[src/rtl/instr_loader.sv]
// Instruction loader. Accepts 32-bit instruction words over a valid/ready
// handshake and writes each word into a byte-wide instruction memory in
// big-endian order. Four consecutive write cycles follow each accepted word.
// A word that would extend past the last memory location is dropped, and the
// session ends with the sticky overflow flag set.
module instr_loader #(
    parameter int ADDRESS_WIDTH = 32,
    parameter int DATA_WIDTH    = 8,
    parameter int DEPTH         = 28
) (
    input  logic                     clk,
    input  logic                     rst,
    input  logic                     start,
    input  logic [ADDRESS_WIDTH-1:0] base_addr,
    input  logic                     in_valid,
    input  logic [31:0]              in_word,
    input  logic                     in_last,
    output logic                     in_ready,
    output logic                     wr_en,
    output logic [ADDRESS_WIDTH-1:0] wr_addr,
    output logic [DATA_WIDTH-1:0]    wr_data,
    output logic                     busy,
    output logic                     done,
    output logic                     overflow,
    output logic [ADDRESS_WIDTH-1:0] word_count
);

    typedef enum logic [1:0] {
        IDLE,
        WAIT_WORD,
        WRITE,
        DONE
    } state_t;

    // Highest legal byte address. It is one bit wider than the pointer, so
    // the bounds check cannot wrap.
    localparam logic [ADDRESS_WIDTH:0] LAST_ADDR = (ADDRESS_WIDTH+1)'(DEPTH - 1);

    state_t                   state_q, state_d;
    logic [ADDRESS_WIDTH-1:0] ptr_q, ptr_d;
    logic [31:0]              word_q, word_d;
    logic                     last_q, last_d;
    logic [1:0]               byte_cnt_q, byte_cnt_d;
    logic                     in_ready_q, in_ready_d;
    logic                     wr_en_q, wr_en_d;
    logic [ADDRESS_WIDTH-1:0] wr_addr_q, wr_addr_d;
    logic [DATA_WIDTH-1:0]    wr_data_q, wr_data_d;
    logic                     busy_q, busy_d;
    logic                     done_q, done_d;
    logic                     overflow_q, overflow_d;
    logic [ADDRESS_WIDTH-1:0] word_count_q, word_count_d;

    logic [ADDRESS_WIDTH:0]   ptr_plus3;
    logic                     word_fits;
    logic                     transfer;
    logic [1:0]               next_cnt;

    assign ptr_plus3 = {1'b0, ptr_q} + (ADDRESS_WIDTH+1)'(3);
    assign word_fits = (ptr_plus3 <= LAST_ADDR);
    assign transfer  = in_valid && in_ready_q;
    assign next_cnt  = byte_cnt_q + 2'd1;

    // Big-endian byte select: index 0 is the most significant byte.
    function automatic logic [7:0] word_byte(input logic [31:0] w, input logic [1:0] idx);
        logic [7:0] b;
        case (idx)
            2'd0: b = w[31:24];
            2'd1: b = w[23:16];
            2'd2: b = w[15:8];
            default: b = w[7:0];
        endcase
        return b;
    endfunction

    // Next-state and next-output logic for the load FSM.
    always_comb begin
        // NOTE: every _d starts from a default, so no path leaves a signal unassigned and no latch is inferred.
        state_d      = state_q;
        ptr_d        = ptr_q;
        word_d       = word_q;
        last_d       = last_q;
        byte_cnt_d   = byte_cnt_q;
        overflow_d   = overflow_q;
        word_count_d = word_count_q;
        in_ready_d   = 1'b0;
        wr_en_d      = 1'b0;
        wr_addr_d    = '0;
        wr_data_d    = '0;
        busy_d       = 1'b0;
        done_d       = 1'b0;

        case (state_q)
            IDLE: begin
                if (start) begin
                    ptr_d        = base_addr;
                    word_count_d = '0;
                    overflow_d   = 1'b0;
                    state_d      = WAIT_WORD;
                    in_ready_d   = 1'b1;
                    busy_d       = 1'b1;
                end
            end

            WAIT_WORD: begin
                in_ready_d = 1'b1;
                busy_d     = 1'b1;
                if (transfer) begin
                    in_ready_d = 1'b0;
                    if (word_fits) begin
                        word_d     = in_word;
                        last_d     = in_last;
                        byte_cnt_d = 2'd0;
                        state_d    = WRITE;
                        wr_en_d    = 1'b1;
                        wr_addr_d  = ptr_q;
                        wr_data_d  = DATA_WIDTH'(word_byte(in_word, 2'd0));
                    end else begin
                        overflow_d = 1'b1;
                        state_d    = DONE;
                        busy_d     = 1'b0;
                        done_d     = 1'b1;
                    end
                end
            end

            WRITE: begin
                busy_d = 1'b1;
                if (byte_cnt_q == 2'd3) begin
                    ptr_d        = ptr_q + ADDRESS_WIDTH'(4);
                    word_count_d = word_count_q + ADDRESS_WIDTH'(1);
                    if (last_q) begin
                        state_d = DONE;
                        busy_d  = 1'b0;
                        done_d  = 1'b1;
                    end else begin
                        state_d    = WAIT_WORD;
                        in_ready_d = 1'b1;
                    end
                end else begin
                    byte_cnt_d = next_cnt;
                    wr_en_d    = 1'b1;
                    wr_addr_d  = ptr_q + ADDRESS_WIDTH'(next_cnt);
                    wr_data_d  = DATA_WIDTH'(word_byte(word_q, next_cnt));
                end
            end

            DONE: begin
                state_d = IDLE;
            end

            default: begin
                state_d = IDLE;
            end
        endcase
    end

    // State and registered outputs; reset returns everything to idle zeros.
    always_ff @(posedge clk or posedge rst) begin
        if (rst) begin
            state_q      <= IDLE;
            ptr_q        <= '0;
            word_q       <= '0;
            last_q       <= 1'b0;
            byte_cnt_q   <= 2'd0;
            in_ready_q   <= 1'b0;
            wr_en_q      <= 1'b0;
            wr_addr_q    <= '0;
            wr_data_q    <= '0;
            busy_q       <= 1'b0;
            done_q       <= 1'b0;
            overflow_q   <= 1'b0;
            word_count_q <= '0;
        end else begin
            // NOTE: non-blocking assignments make all registers update together from pre-edge values.
            state_q      <= state_d;
            ptr_q        <= ptr_d;
            word_q       <= word_d;
            last_q       <= last_d;
            byte_cnt_q   <= byte_cnt_d;
            in_ready_q   <= in_ready_d;
            wr_en_q      <= wr_en_d;
            wr_addr_q    <= wr_addr_d;
            wr_data_q    <= wr_data_d;
            busy_q       <= busy_d;
            done_q       <= done_d;
            overflow_q   <= overflow_d;
            word_count_q <= word_count_d;
        end
    end

    assign in_ready   = in_ready_q;
    assign wr_en      = wr_en_q;
    assign wr_addr    = wr_addr_q;
    assign wr_data    = wr_data_q;
    assign busy       = busy_q;
    assign done       = done_q;
    assign overflow   = overflow_q;
    assign word_count = word_count_q;

endmodule
[config.mk]
export PLATFORM = asap7
export DESIGN_NAME = instr_loader
export DESIGN_NICKNAME = d
export VERILOG_FILES = /design/src/rtl/instr_loader.sv
export SDC_FILE = /design/constraint.sdc
export NUM_CORES = 1
export LEC_CHECK = 0
export BUFFER_PORTS_ARGS = -buffer_cell BUFx2_ASAP7_75t_R
export CORE_MARGIN = 1.5
export CORE_UTILIZATION = 42
export CORNER = TC
export DETAILED_ROUTE_END_ITERATION = 16
export GPL_TIMING_DRIVEN = 0
export PLACE_DENSITY = 0.7
export SYNTH_ARGS = -nofsm -noshare
export SYNTH_HDL_FRONTEND = slang
export SYNTH_SLANG_ARGS = --single-unit
[constraint.sdc]
# times in ps, capacitances in fF
create_clock -name clk -period 490 [get_ports clk]
set_clock_uncertainty 15 [all_clocks]
set_input_delay 98 -clock clk [delete_from_list [all_inputs] [get_ports clk]]
set_output_delay 98 -clock clk [all_outputs]
set_load 2 [all_outputs]
======== Yosys cells after proc, flatten, opt, wreduce, memory -nomap -nowiden ========
Cells that the tools add are included.
Widths: inputs -> output; s select.
storage, ports and cells
  output and inout port bits .............. 77
  memories kept ........................... 0
  bits in latches ......................... 0
  memory bits (read-only) ................. 0
  memory bits (writable) .................. 0
  input port bits ......................... 69
  flip-flop bits (word level) ............. 146
operators by class
  equality and inequality tests ........... 12
  order comparisons ....................... 1
  $mul .................................... 0
  multiplexer cells ....................... 46
  reduce and logical (&&, ||, !) cells .... 11
  div/mod/pow operators ................... 0
  shift-type cells ........................ 0
  $add $sub $neg .......................... 5
  bitwise operators ....................... 0
operators with widths
  kind                   number
  $mux 32                7
  $pmux 32 s2            3
  $add 32x2->33 const B  1
  $le 33x5->1 const B    1
  $add 32x1->32 const B  1
  $add 32x2->32          1
  $add 32x3->32 const B  1
  $mux 8                 3
  $pmux 8 s3             1
  $mux 1                 17
  $pmux 8 s2             1
  $mux 2                 7
  $ne 2x2->1 const B     6
  $reduce_and 3->1       3
  $eq 2x2->1 const B     4
  $pmux 2 s4             1
  $reduce_and 4->1       2
  $pmux 1 s2             3
  $pmux 1 s3             2
  $reduce_bool 2->1      3
  $eq 2x1->1 const B     2
  $logic_not 2->1        2
  $pmux 2 s2             1
  $add 2x1->2 const B    1
  $logic_and 1x1->1      1

======== Longest topological paths before layout ========
Gate-level depths: netlist of the first run.
  word-level depth ........................ 5
  depth in mapped cells ................... 11
  mapped depth without buffers ............ 7

======== Worst setup path after synthesis of the first run ========
No wires, ideal clock.
  kind .................................... register -> register
  from .................................... register ptr_q[5]
  to ...................................... register ptr_q[26]
  path slack .............................. 77.9 ps
  data required time ...................... 449.8 ps
  setup time .............................. 25.2 ps
  stages on the path, launching flop included .. 11
  arrival ................................. 371.9 ps
  cell sequence ........................... DFFASRHQNx1 BUFx4f OR5x1 BUFx6f OR4x1 BUFx2 OR3x1 OR2x2 OA21x2 OA21x2 AOI21x1
on the way
  word-level cells in the longest chain between the ends .. 3
ends and longest elaborated chain
  element                 line  text
  from (decl)             40    logic [ADDRESS_WIDTH-1:0] ptr_q, ptr_d;
  from (signal assigned)  176   ptr_q <= ptr_d;
  $add 32x3->32           129   ptr_d = ptr_q + ADDRESS_WIDTH'(4);
  $mux 32                 128   if (byte_cnt_q == 2'd3) begin
  $pmux 32 s2             92    case (state_q)
Every way passes these cells. The select of a mux whose other input is x is not followed.
A chain may end at the register's enable or synchronous reset.

======== Final worst setup path of the first run ========
  from .................................... register ptr_q[6]
  to ...................................... register word_q[10]
on the way
  word-level cells in the longest chain between the ends .. 3
ends and longest elaborated chain
  element                     line  text
  $add 32x2->33               58    assign ptr_plus3 = {1'b0, ptr_q} + (ADDRESS_WIDTH+1)'(3);
  $le 33x5->1                 59    assign word_fits = (ptr_plus3 <= LAST_ADDR);
  $reduce_and 3->1 (no line)  -
  to (signal assigned)        177   word_q <= word_d;
  to (decl)                   41    logic [31:0] word_q, word_d;
Every way passes these cells.

==> flow_metrics.py, run 1 <==
metrics = {
    "outcome": {
        "status": "completed",
    },
    "global_routing": {
        "overflow": 0,
        "track_usage": 0.0919,
        "grt_start_max_net_pins": 43,
        "grt_pass1_vias": 8645,
        "grt_pass1_wl_um": 4700,
    },
    "route": {
        "m3_length_um": 1440,
        "wl_m4_um": 376,
        "drc": 0,
        "ant_nets": 0,
        "totalWireLength_um": 3070,
        "routedWlPerCell_um": 2.31,
        "dr.pass1.iters": 4,
        "num_vias": 9612,
        "via_per_inst": 7.24,
        "wl_m2_um": 1140,
        "first_iter_violations": 212,
    },
    "place": {
        "finalWeightedCongestion": 0.579,
        "hpwl_um": 2350,
        "portBuffers": 145,
        "dpl.cell_count": 1295,
        "dpl_cell_area_um2": 143,
    },
    "synthesis": {
        "synthesis.area_um2": 122,
        "ys_types": 42,
        "synthCells": 886,
        "synth_area_leaders": "DFFASRHQNx1 43%, OAI21x1 4.8%, INVx1 4.5%",
        "yosys_warnings": 1,
        "yosys.area.top_type_share": 0.429,
        "ys_async_sr_fraction": 1.00,
        "ys_seq_area_frac": 0.429,
        "synth_area_leader_cell": "DFFASRHQNx1",
        "avgSynthCellArea_um2": 0.138,
        "ys_seq_elements": 138,
        "synthFlopType": "DFFASRHQNx1",
    },
    "layout": {
        "final_cells": 1327,
        "layout_common_cells": "205 x BUFx2, 138 x DFFASRHQNx1, 138 x TIEHIx1",
        "final_nets": 1259,
        "layout.cells.most_common": "BUFx2",
        "design_area_um2": 149,
        "diodes": 0,
        "fill_cells": 1570,
        "syn_to_final_growth_pct": 21.9,
        "drive_above_1_share": 0.340,
    },
    "pwr": {
        "p_per_area_mw_per_mm2": 9530,
        "switchingPower_w": 0.000604,
        "p_leak_nw": 115,
        "p_int_w": 0.000812,
        "finalPower_w": 0.00142,
        "vdd_drop_max_uv": 3620,
        "power.share.clock": 0.233,
        "power_frac_comb": 0.483,
        "pwr-share-seq": 0.284,
        "swShare": 0.427,
    },
    "timing": {
        "grt_setup_unrepaired": "false",
        "max_slew_margin": 0.754,
        "slew_violations": 0,
        "setup_violations": 0,
        "worst_slew_pin_slew_ps": 78.7,
        "min_period_ps": 457,
        "fmax_ghz": 2.19,
        "finalSetupTns_ps": 0,
        "hold_viol_final": 0,
        "finalCritPeriodShare": 0.932,
    },
    "clocking": {
        "insertion_delay_ps": 87,
        "cts_tree": "done",
        "cts_hold_buf": 0,
        "clk_pin_slew_worst_paths_ps": 18,
        "cts_max_level": 4,
        "cts_root_buffer": "BUFx4",
        "clockBufferDepth": 2,
        "postCtsSetupRepairBufs": 0,
        "cts_sinks": 138,
        "ctsResizeCount": 0,
        "cts_inserted_buffers": 17,
    },
    "min_path": {
        "holdCritPathClass": "in -> async",
    },
    "worst_setup_path": {
        "worstSetupStartpointType": "register",
        "endpoint_kind": "register",
        "crit_type": "reg -> reg",
        "cp.arrival_ps": 505,
        "crit_required_ps": 539,
        "critPathMaxFanout": 10,
    },
    "die": {
        "fp-row-count": 62,
        "core_area_um2": 285,
        "die_h_um": 20.0,
        "die_area_um2": 401,
        "initial_core_util": 0.428,
        "io_pins": 146,
        "die_w_um": 20.0,
    },
    "job": {
        "cap_violations": 0,
    },
}
-- kinds of logic (layout without fill, tap and decap cells) --
family                 after synthesis  count (layout)  share of synthesized area
AO/OA/AOI/OAI                      233             233                      0.220
XOR/XNOR                            24              24                     0.0317
buffers and inverters              198             378                     0.0915
flip-flops                         138             138                      0.429
other                                1             138                   0.000359
AND/OR/NAND/NOR                    292             292                      0.227
-- metal layers --
| layer | vias up | GRT usage | share of wire |
|---|---|---|---|
| M1 | 3496 | - | - |
| M2 | 5281 | 0.221 | 0.37 |
| M3 | 732 | 0.175 | 0.47 |
| M4 | 100 | 0.0276 | 0.12 |
| M5 | 3 | 0.0279 | 0.037 |
| M6 | 0 | 0 | 0.00098 |
| M7 | - | 0 | 0 |
-- final timing paths --
kind                                         from                          to  slack (ps)  cells after the start
hold reg to reg            word_q[22]$_DFFE_PP0P_      word_q[22]$_DFFE_PP0P_          41                      1
min in group clk                      in_word[31]        wr_data[7]$_DFF_PP0_          16                      3
max in group asynchronous                     rst      word_q[15]$_DFFE_PP0P_         298                      5
hold / removal                                rst  word_count[30]$_DFFE_PP0P_           6                      2
setup / recovery             ptr_q[6]$_DFFE_PP0P_      word_q[10]$_DFFE_PP0P_          33                     10
setup reg to reg             ptr_q[6]$_DFFE_PP0P_      word_q[10]$_DFFE_PP0P_          33                     10
-- sequential cells by signal, indices dropped and copies added, names as in the netlist --
signal      count
word_q         24
wr_addr        32
done            1
byte_cnt_q      2
wr_en           1
overflow        1
wr_data         8
state_q         2
in_ready        1
busy            1
word_count     32
ptr_q          32
last_q          1
-- final cells by class --
cell class	count	area (um2)	share of cell area
buffer	73	5.69	0.0383
clock buffer	19	3.75	0.0252
clock inverter	13	1.56	0.0105
inverter	125	5.51	0.0371
multi-input combinational	549	58.3	0.393
sequential	138	52.3	0.352
tap	124	3.62	0.0243
tie	138	6.04	0.0406
timing repair buffer	148	11.8	0.0792
-- power groups by stage --
| stage | Clock (W) | Sequential, W | Combinational, W |
|---|---|---|---|
| 2_1_floorplan | 0 | 0.000403 | 0.000550 |
| 3_3_place_gp | 0 | 0.000410 | 0.000669 |
| 3_5_place_dp | 0 | 0.000409 | 0.000677 |
| 4_1_cts | 0.000333 | 0.000402 | 0.000678 |
| 5_1_grt | 0.000344 | 0.000406 | 0.000711 |
| 6_report | 0.000330 | 0.000403 | 0.000684 |
-- Yosys cell counts, types with 30 or more instances --
cell type / n
AND3x1: 43
BUFx2: 60
NAND2x1: 32
AOI21x1: 35
INVx1: 125
OAI21x1: 50
OR2x2: 30
OR3x1: 59
OA21x2: 36
AO21x1: 56
AND2x2: 40
DFFASRHQNx1: 138
OR4x1: 30
-- stage by stage --
step | setup WS (ps) | utilization | hold slack, ps
2_1_floorplan | 4.22 | - | 39.8
3_3_place_gp | -125 | 0.499 | 41.6
3_5_place_dp | 41.0 | 0.503 | 42.2
4_1_cts | 41.7 | 0.522 | 2.26
5_1_grt | 25.8 | 0.522 | 0.293
6_report | 33.5 | 0.522 | 6.15
-- worst max-delay path, stage by stage, from the launching register on --
cell and delay, ps:
DFFASRHQNx1 83, OR5x1 67, BUFx6f 30, NOR3x1 37, AO21x1 26, AND5x1 42, AND4x1 34, BUFx4f 27
NAND3x2 17, BUFx3 34, AOI21x1 16
No activity file was read; power rests on OpenSTA's default activity.
==> inputs of run 2 (changes only) <==
- CAP_MARGIN: unset -> 25
- CTS_BUF_LIST: unset -> BUFx8_ASAP7_75t_R
==> run 2 against run 1 <==
Compared with the run above: combinational power barely moved; non-clock buffer count did not move; clock power fell by 12%; critical endpoint is now word_q[14]$_DFFE_PP0P_; clock-buffer cell count fell by 1; fmax fell by 0.13%; global-route usage barely moved; worst setup slack got worse by 0.58 ps; first-iteration DRC count rose by 4.7%; power fell by 2.8%; utilization fell by 0.19 points; design area fell by 0.36%; flip-flop and latch count did not move.
==> flow_metrics.py, run 2 (same netlist as run 1, synthesis figures left out) <==
metrics = {
    "route": {
        "totalWireLength_um": 3080,
        "num_vias": 9643,
        "wl_m2_um": 1150,
        "first_iter_violations": 222,
        "highest_layer": "M5",
        "ant_nets": 0,
        "m3_length_um": 1440,
        "via_per_inst": 7.27,
        "routedWlPerCell_um": 2.32,
        "dr.pass1.iters": 4,
        "wl_m4_um": 377,
        "drc": 0,
    },
    "pwr": {
        "p_per_area_mw_per_mm2": 9310,
        "p_leak_nw": 114,
        "vdd_drop_max_uv": 3610,
        "finalPower_w": 0.00138,
    },
    "clocking": {
        "cts_max_level": 4,
        "ctsResizeCount": 0,
        "cts_root_buffer": "BUFx8",
        "cts_sinks": 138,
        "clockBufferDepth": 2,
        "cts_hold_buf": 0,
        "cts_tree": "done",
        "cts_inserted_buffers": 17,
        "clk_pin_slew_worst_paths_ps": 19,
        "postCtsSetupRepairBufs": 0,
        "insertion_delay_ps": 67,
    },
    "place": {
        "finalWeightedCongestion": 0.579,
        "hpwl_um": 2350,
        "portBuffers": 145,
    },
    "timing": {
        "min_period_ps": 457,
        "grt_setup_unrepaired": "false",
        "worst_slew_pin_slew_ps": 78.8,
        "finalCritPeriodShare": 0.933,
        "slew_violations": 0,
        "hold_viol_final": 0,
        "setup_violations": 0,
        "finalSetupTns_ps": 0,
        "max_slew_margin": 0.754,
        "fmax_ghz": 2.19,
    },
    "global_routing": {
        "grt_pass1_wl_um": 4700,
        "track_usage": 0.0919,
        "grt_start_max_net_pins": 43,
        "grt_pass1_vias": 8642,
        "overflow": 0,
    },
    "layout": {
        "syn_to_final_growth_pct": 21.5,
        "layout.cells.most_common": "BUFx2",
        "fill_cells": 1567,
        "diodes": 0,
        "layout_common_cells": "205 x BUFx2, 138 x DFFASRHQNx1, 138 x TIEHIx1",
        "register_area_um2": 52.3,
        "final_nets": 1259,
        "drive_above_1_share": 0.340,
        "multi_input_area_um2": 58.3,
    },
    "worst_setup_path": {
        "reg2reg_slack_ps": 33,
        "r2r_cells": 10,
        "critPathMaxFanout": 10,
        "r2r-start": "ptr_q[6]$_DFFE_PP0P_",
        "crit_type": "reg -> reg",
        "crit_required_ps": 520,
        "cp.arrival_ps": 487,
        "worstSetupStartpointType": "register",
        "regToRegEndpoint": "word_q[14]$_DFFE_PP0P_",
        "endpoint_kind": "register",
    },
    "die": {
        "core_area_um2": 285,
        "initial_core_util": 0.428,
        "io_pins": 146,
        "die_w_um": 20.0,
        "fp-row-count": 62,
        "die_h_um": 20.0,
        "die_area_um2": 401,
    },
    "outcome": {
        "status": "completed",
    },
    "min_path": {
        "holdCritPathClass": "in -> async",
    },
    "job": {
        "cap_violations": 0,
    },
}
## run 2: changes by cell type in the layout (fill, tap and decap cells not counted), sizes merged
cell / before / now
INV: 137 / 138
BUF: 240 / 239
## run 2: stage by stage
stage / setup WS [ps] / util / instances / hold slack (ps) / area, um2
finish: 32.9 / 0.520 / 1327 / 24.9 / 148
global route: 26.0 / 0.520 / 1327 / 22.5 / 148
CTS: 40.6 / 0.520 / 1327 / 24.0 / 148
detailed placement: 41.0 / 0.503 / 1295 / 42.2 / 143
global placement: -125 / 0.499 / 1292 / 41.6 / 142
floorplan: 4.22 / - / 1023 / 39.8 / 128
## run 2: how the worst max path moves through the flow
stage                                     from                     end  slack (ps)  cells after the start
after detailed placement  ptr_q[6]$_DFFE_PP0P_  word_q[14]$_DFFE_PP0P_          41                     10
after global routing      ptr_q[6]$_DFFE_PP0P_   word_q[7]$_DFFE_PP0P_          26                     10
after floorplan                            rst          busy$_DFF_PP0_           4                      1
final                     ptr_q[6]$_DFFE_PP0P_  word_q[14]$_DFFE_PP0P_          33                     10
after global placement                     rst  word_q[21]$_DFFE_PP0P_        -125                      2
after CTS                 ptr_q[6]$_DFFE_PP0P_  word_q[14]$_DFFE_PP0P_          41                     10
## run 2: worst max-delay path, cell delays in order, from the launching register on
cell and delay [ps]:
DFFASRHQNx1 83, OR5x1 66, BUFx6f 29, NOR3x1 36
AO21x1 26, AND5x1 42, AND4x1 34, BUFx4f 27
NAND3x2 17, BUFx3 35, AOI21x1 17
## run 2: area by class of cell
class / count / share of cell area
repair buffers: 148 / 0.0795
clock buffers: 18 / 0.0213
multi-input cells: 549 / 0.394
flip-flops and latches: 138 / 0.353
inverters: 125 / 0.0372
tie cells: 138 / 0.0408
plain buffers: 73 / 0.0384
well taps: 124 / 0.0244
clock inverters: 14 / 0.0109
## run 2: per-layer routing
| metal | GRT usage | vias up |
|---|---|---|
| M1 | - | 3496 |
| M2 | 0.221 | 5306 |
| M3 | 0.174 | 735 |
| M4 | 0.0291 | 106 |
| M5 | 0.0270 | 0 |
| M6 | 0 | 0 |
| M7 | 0 | - |
## run 2: report_power, final
| group | total [W] | switching, W | internal, W |
|---|---|---|---|
| Combinational | 0.000683 | 0.000402 | 0.000281 |
| Clock | 0.000292 | 0.000151 | 0.000141 |
| Sequential | 0.000402 | 0.0000460 | 0.000356 |
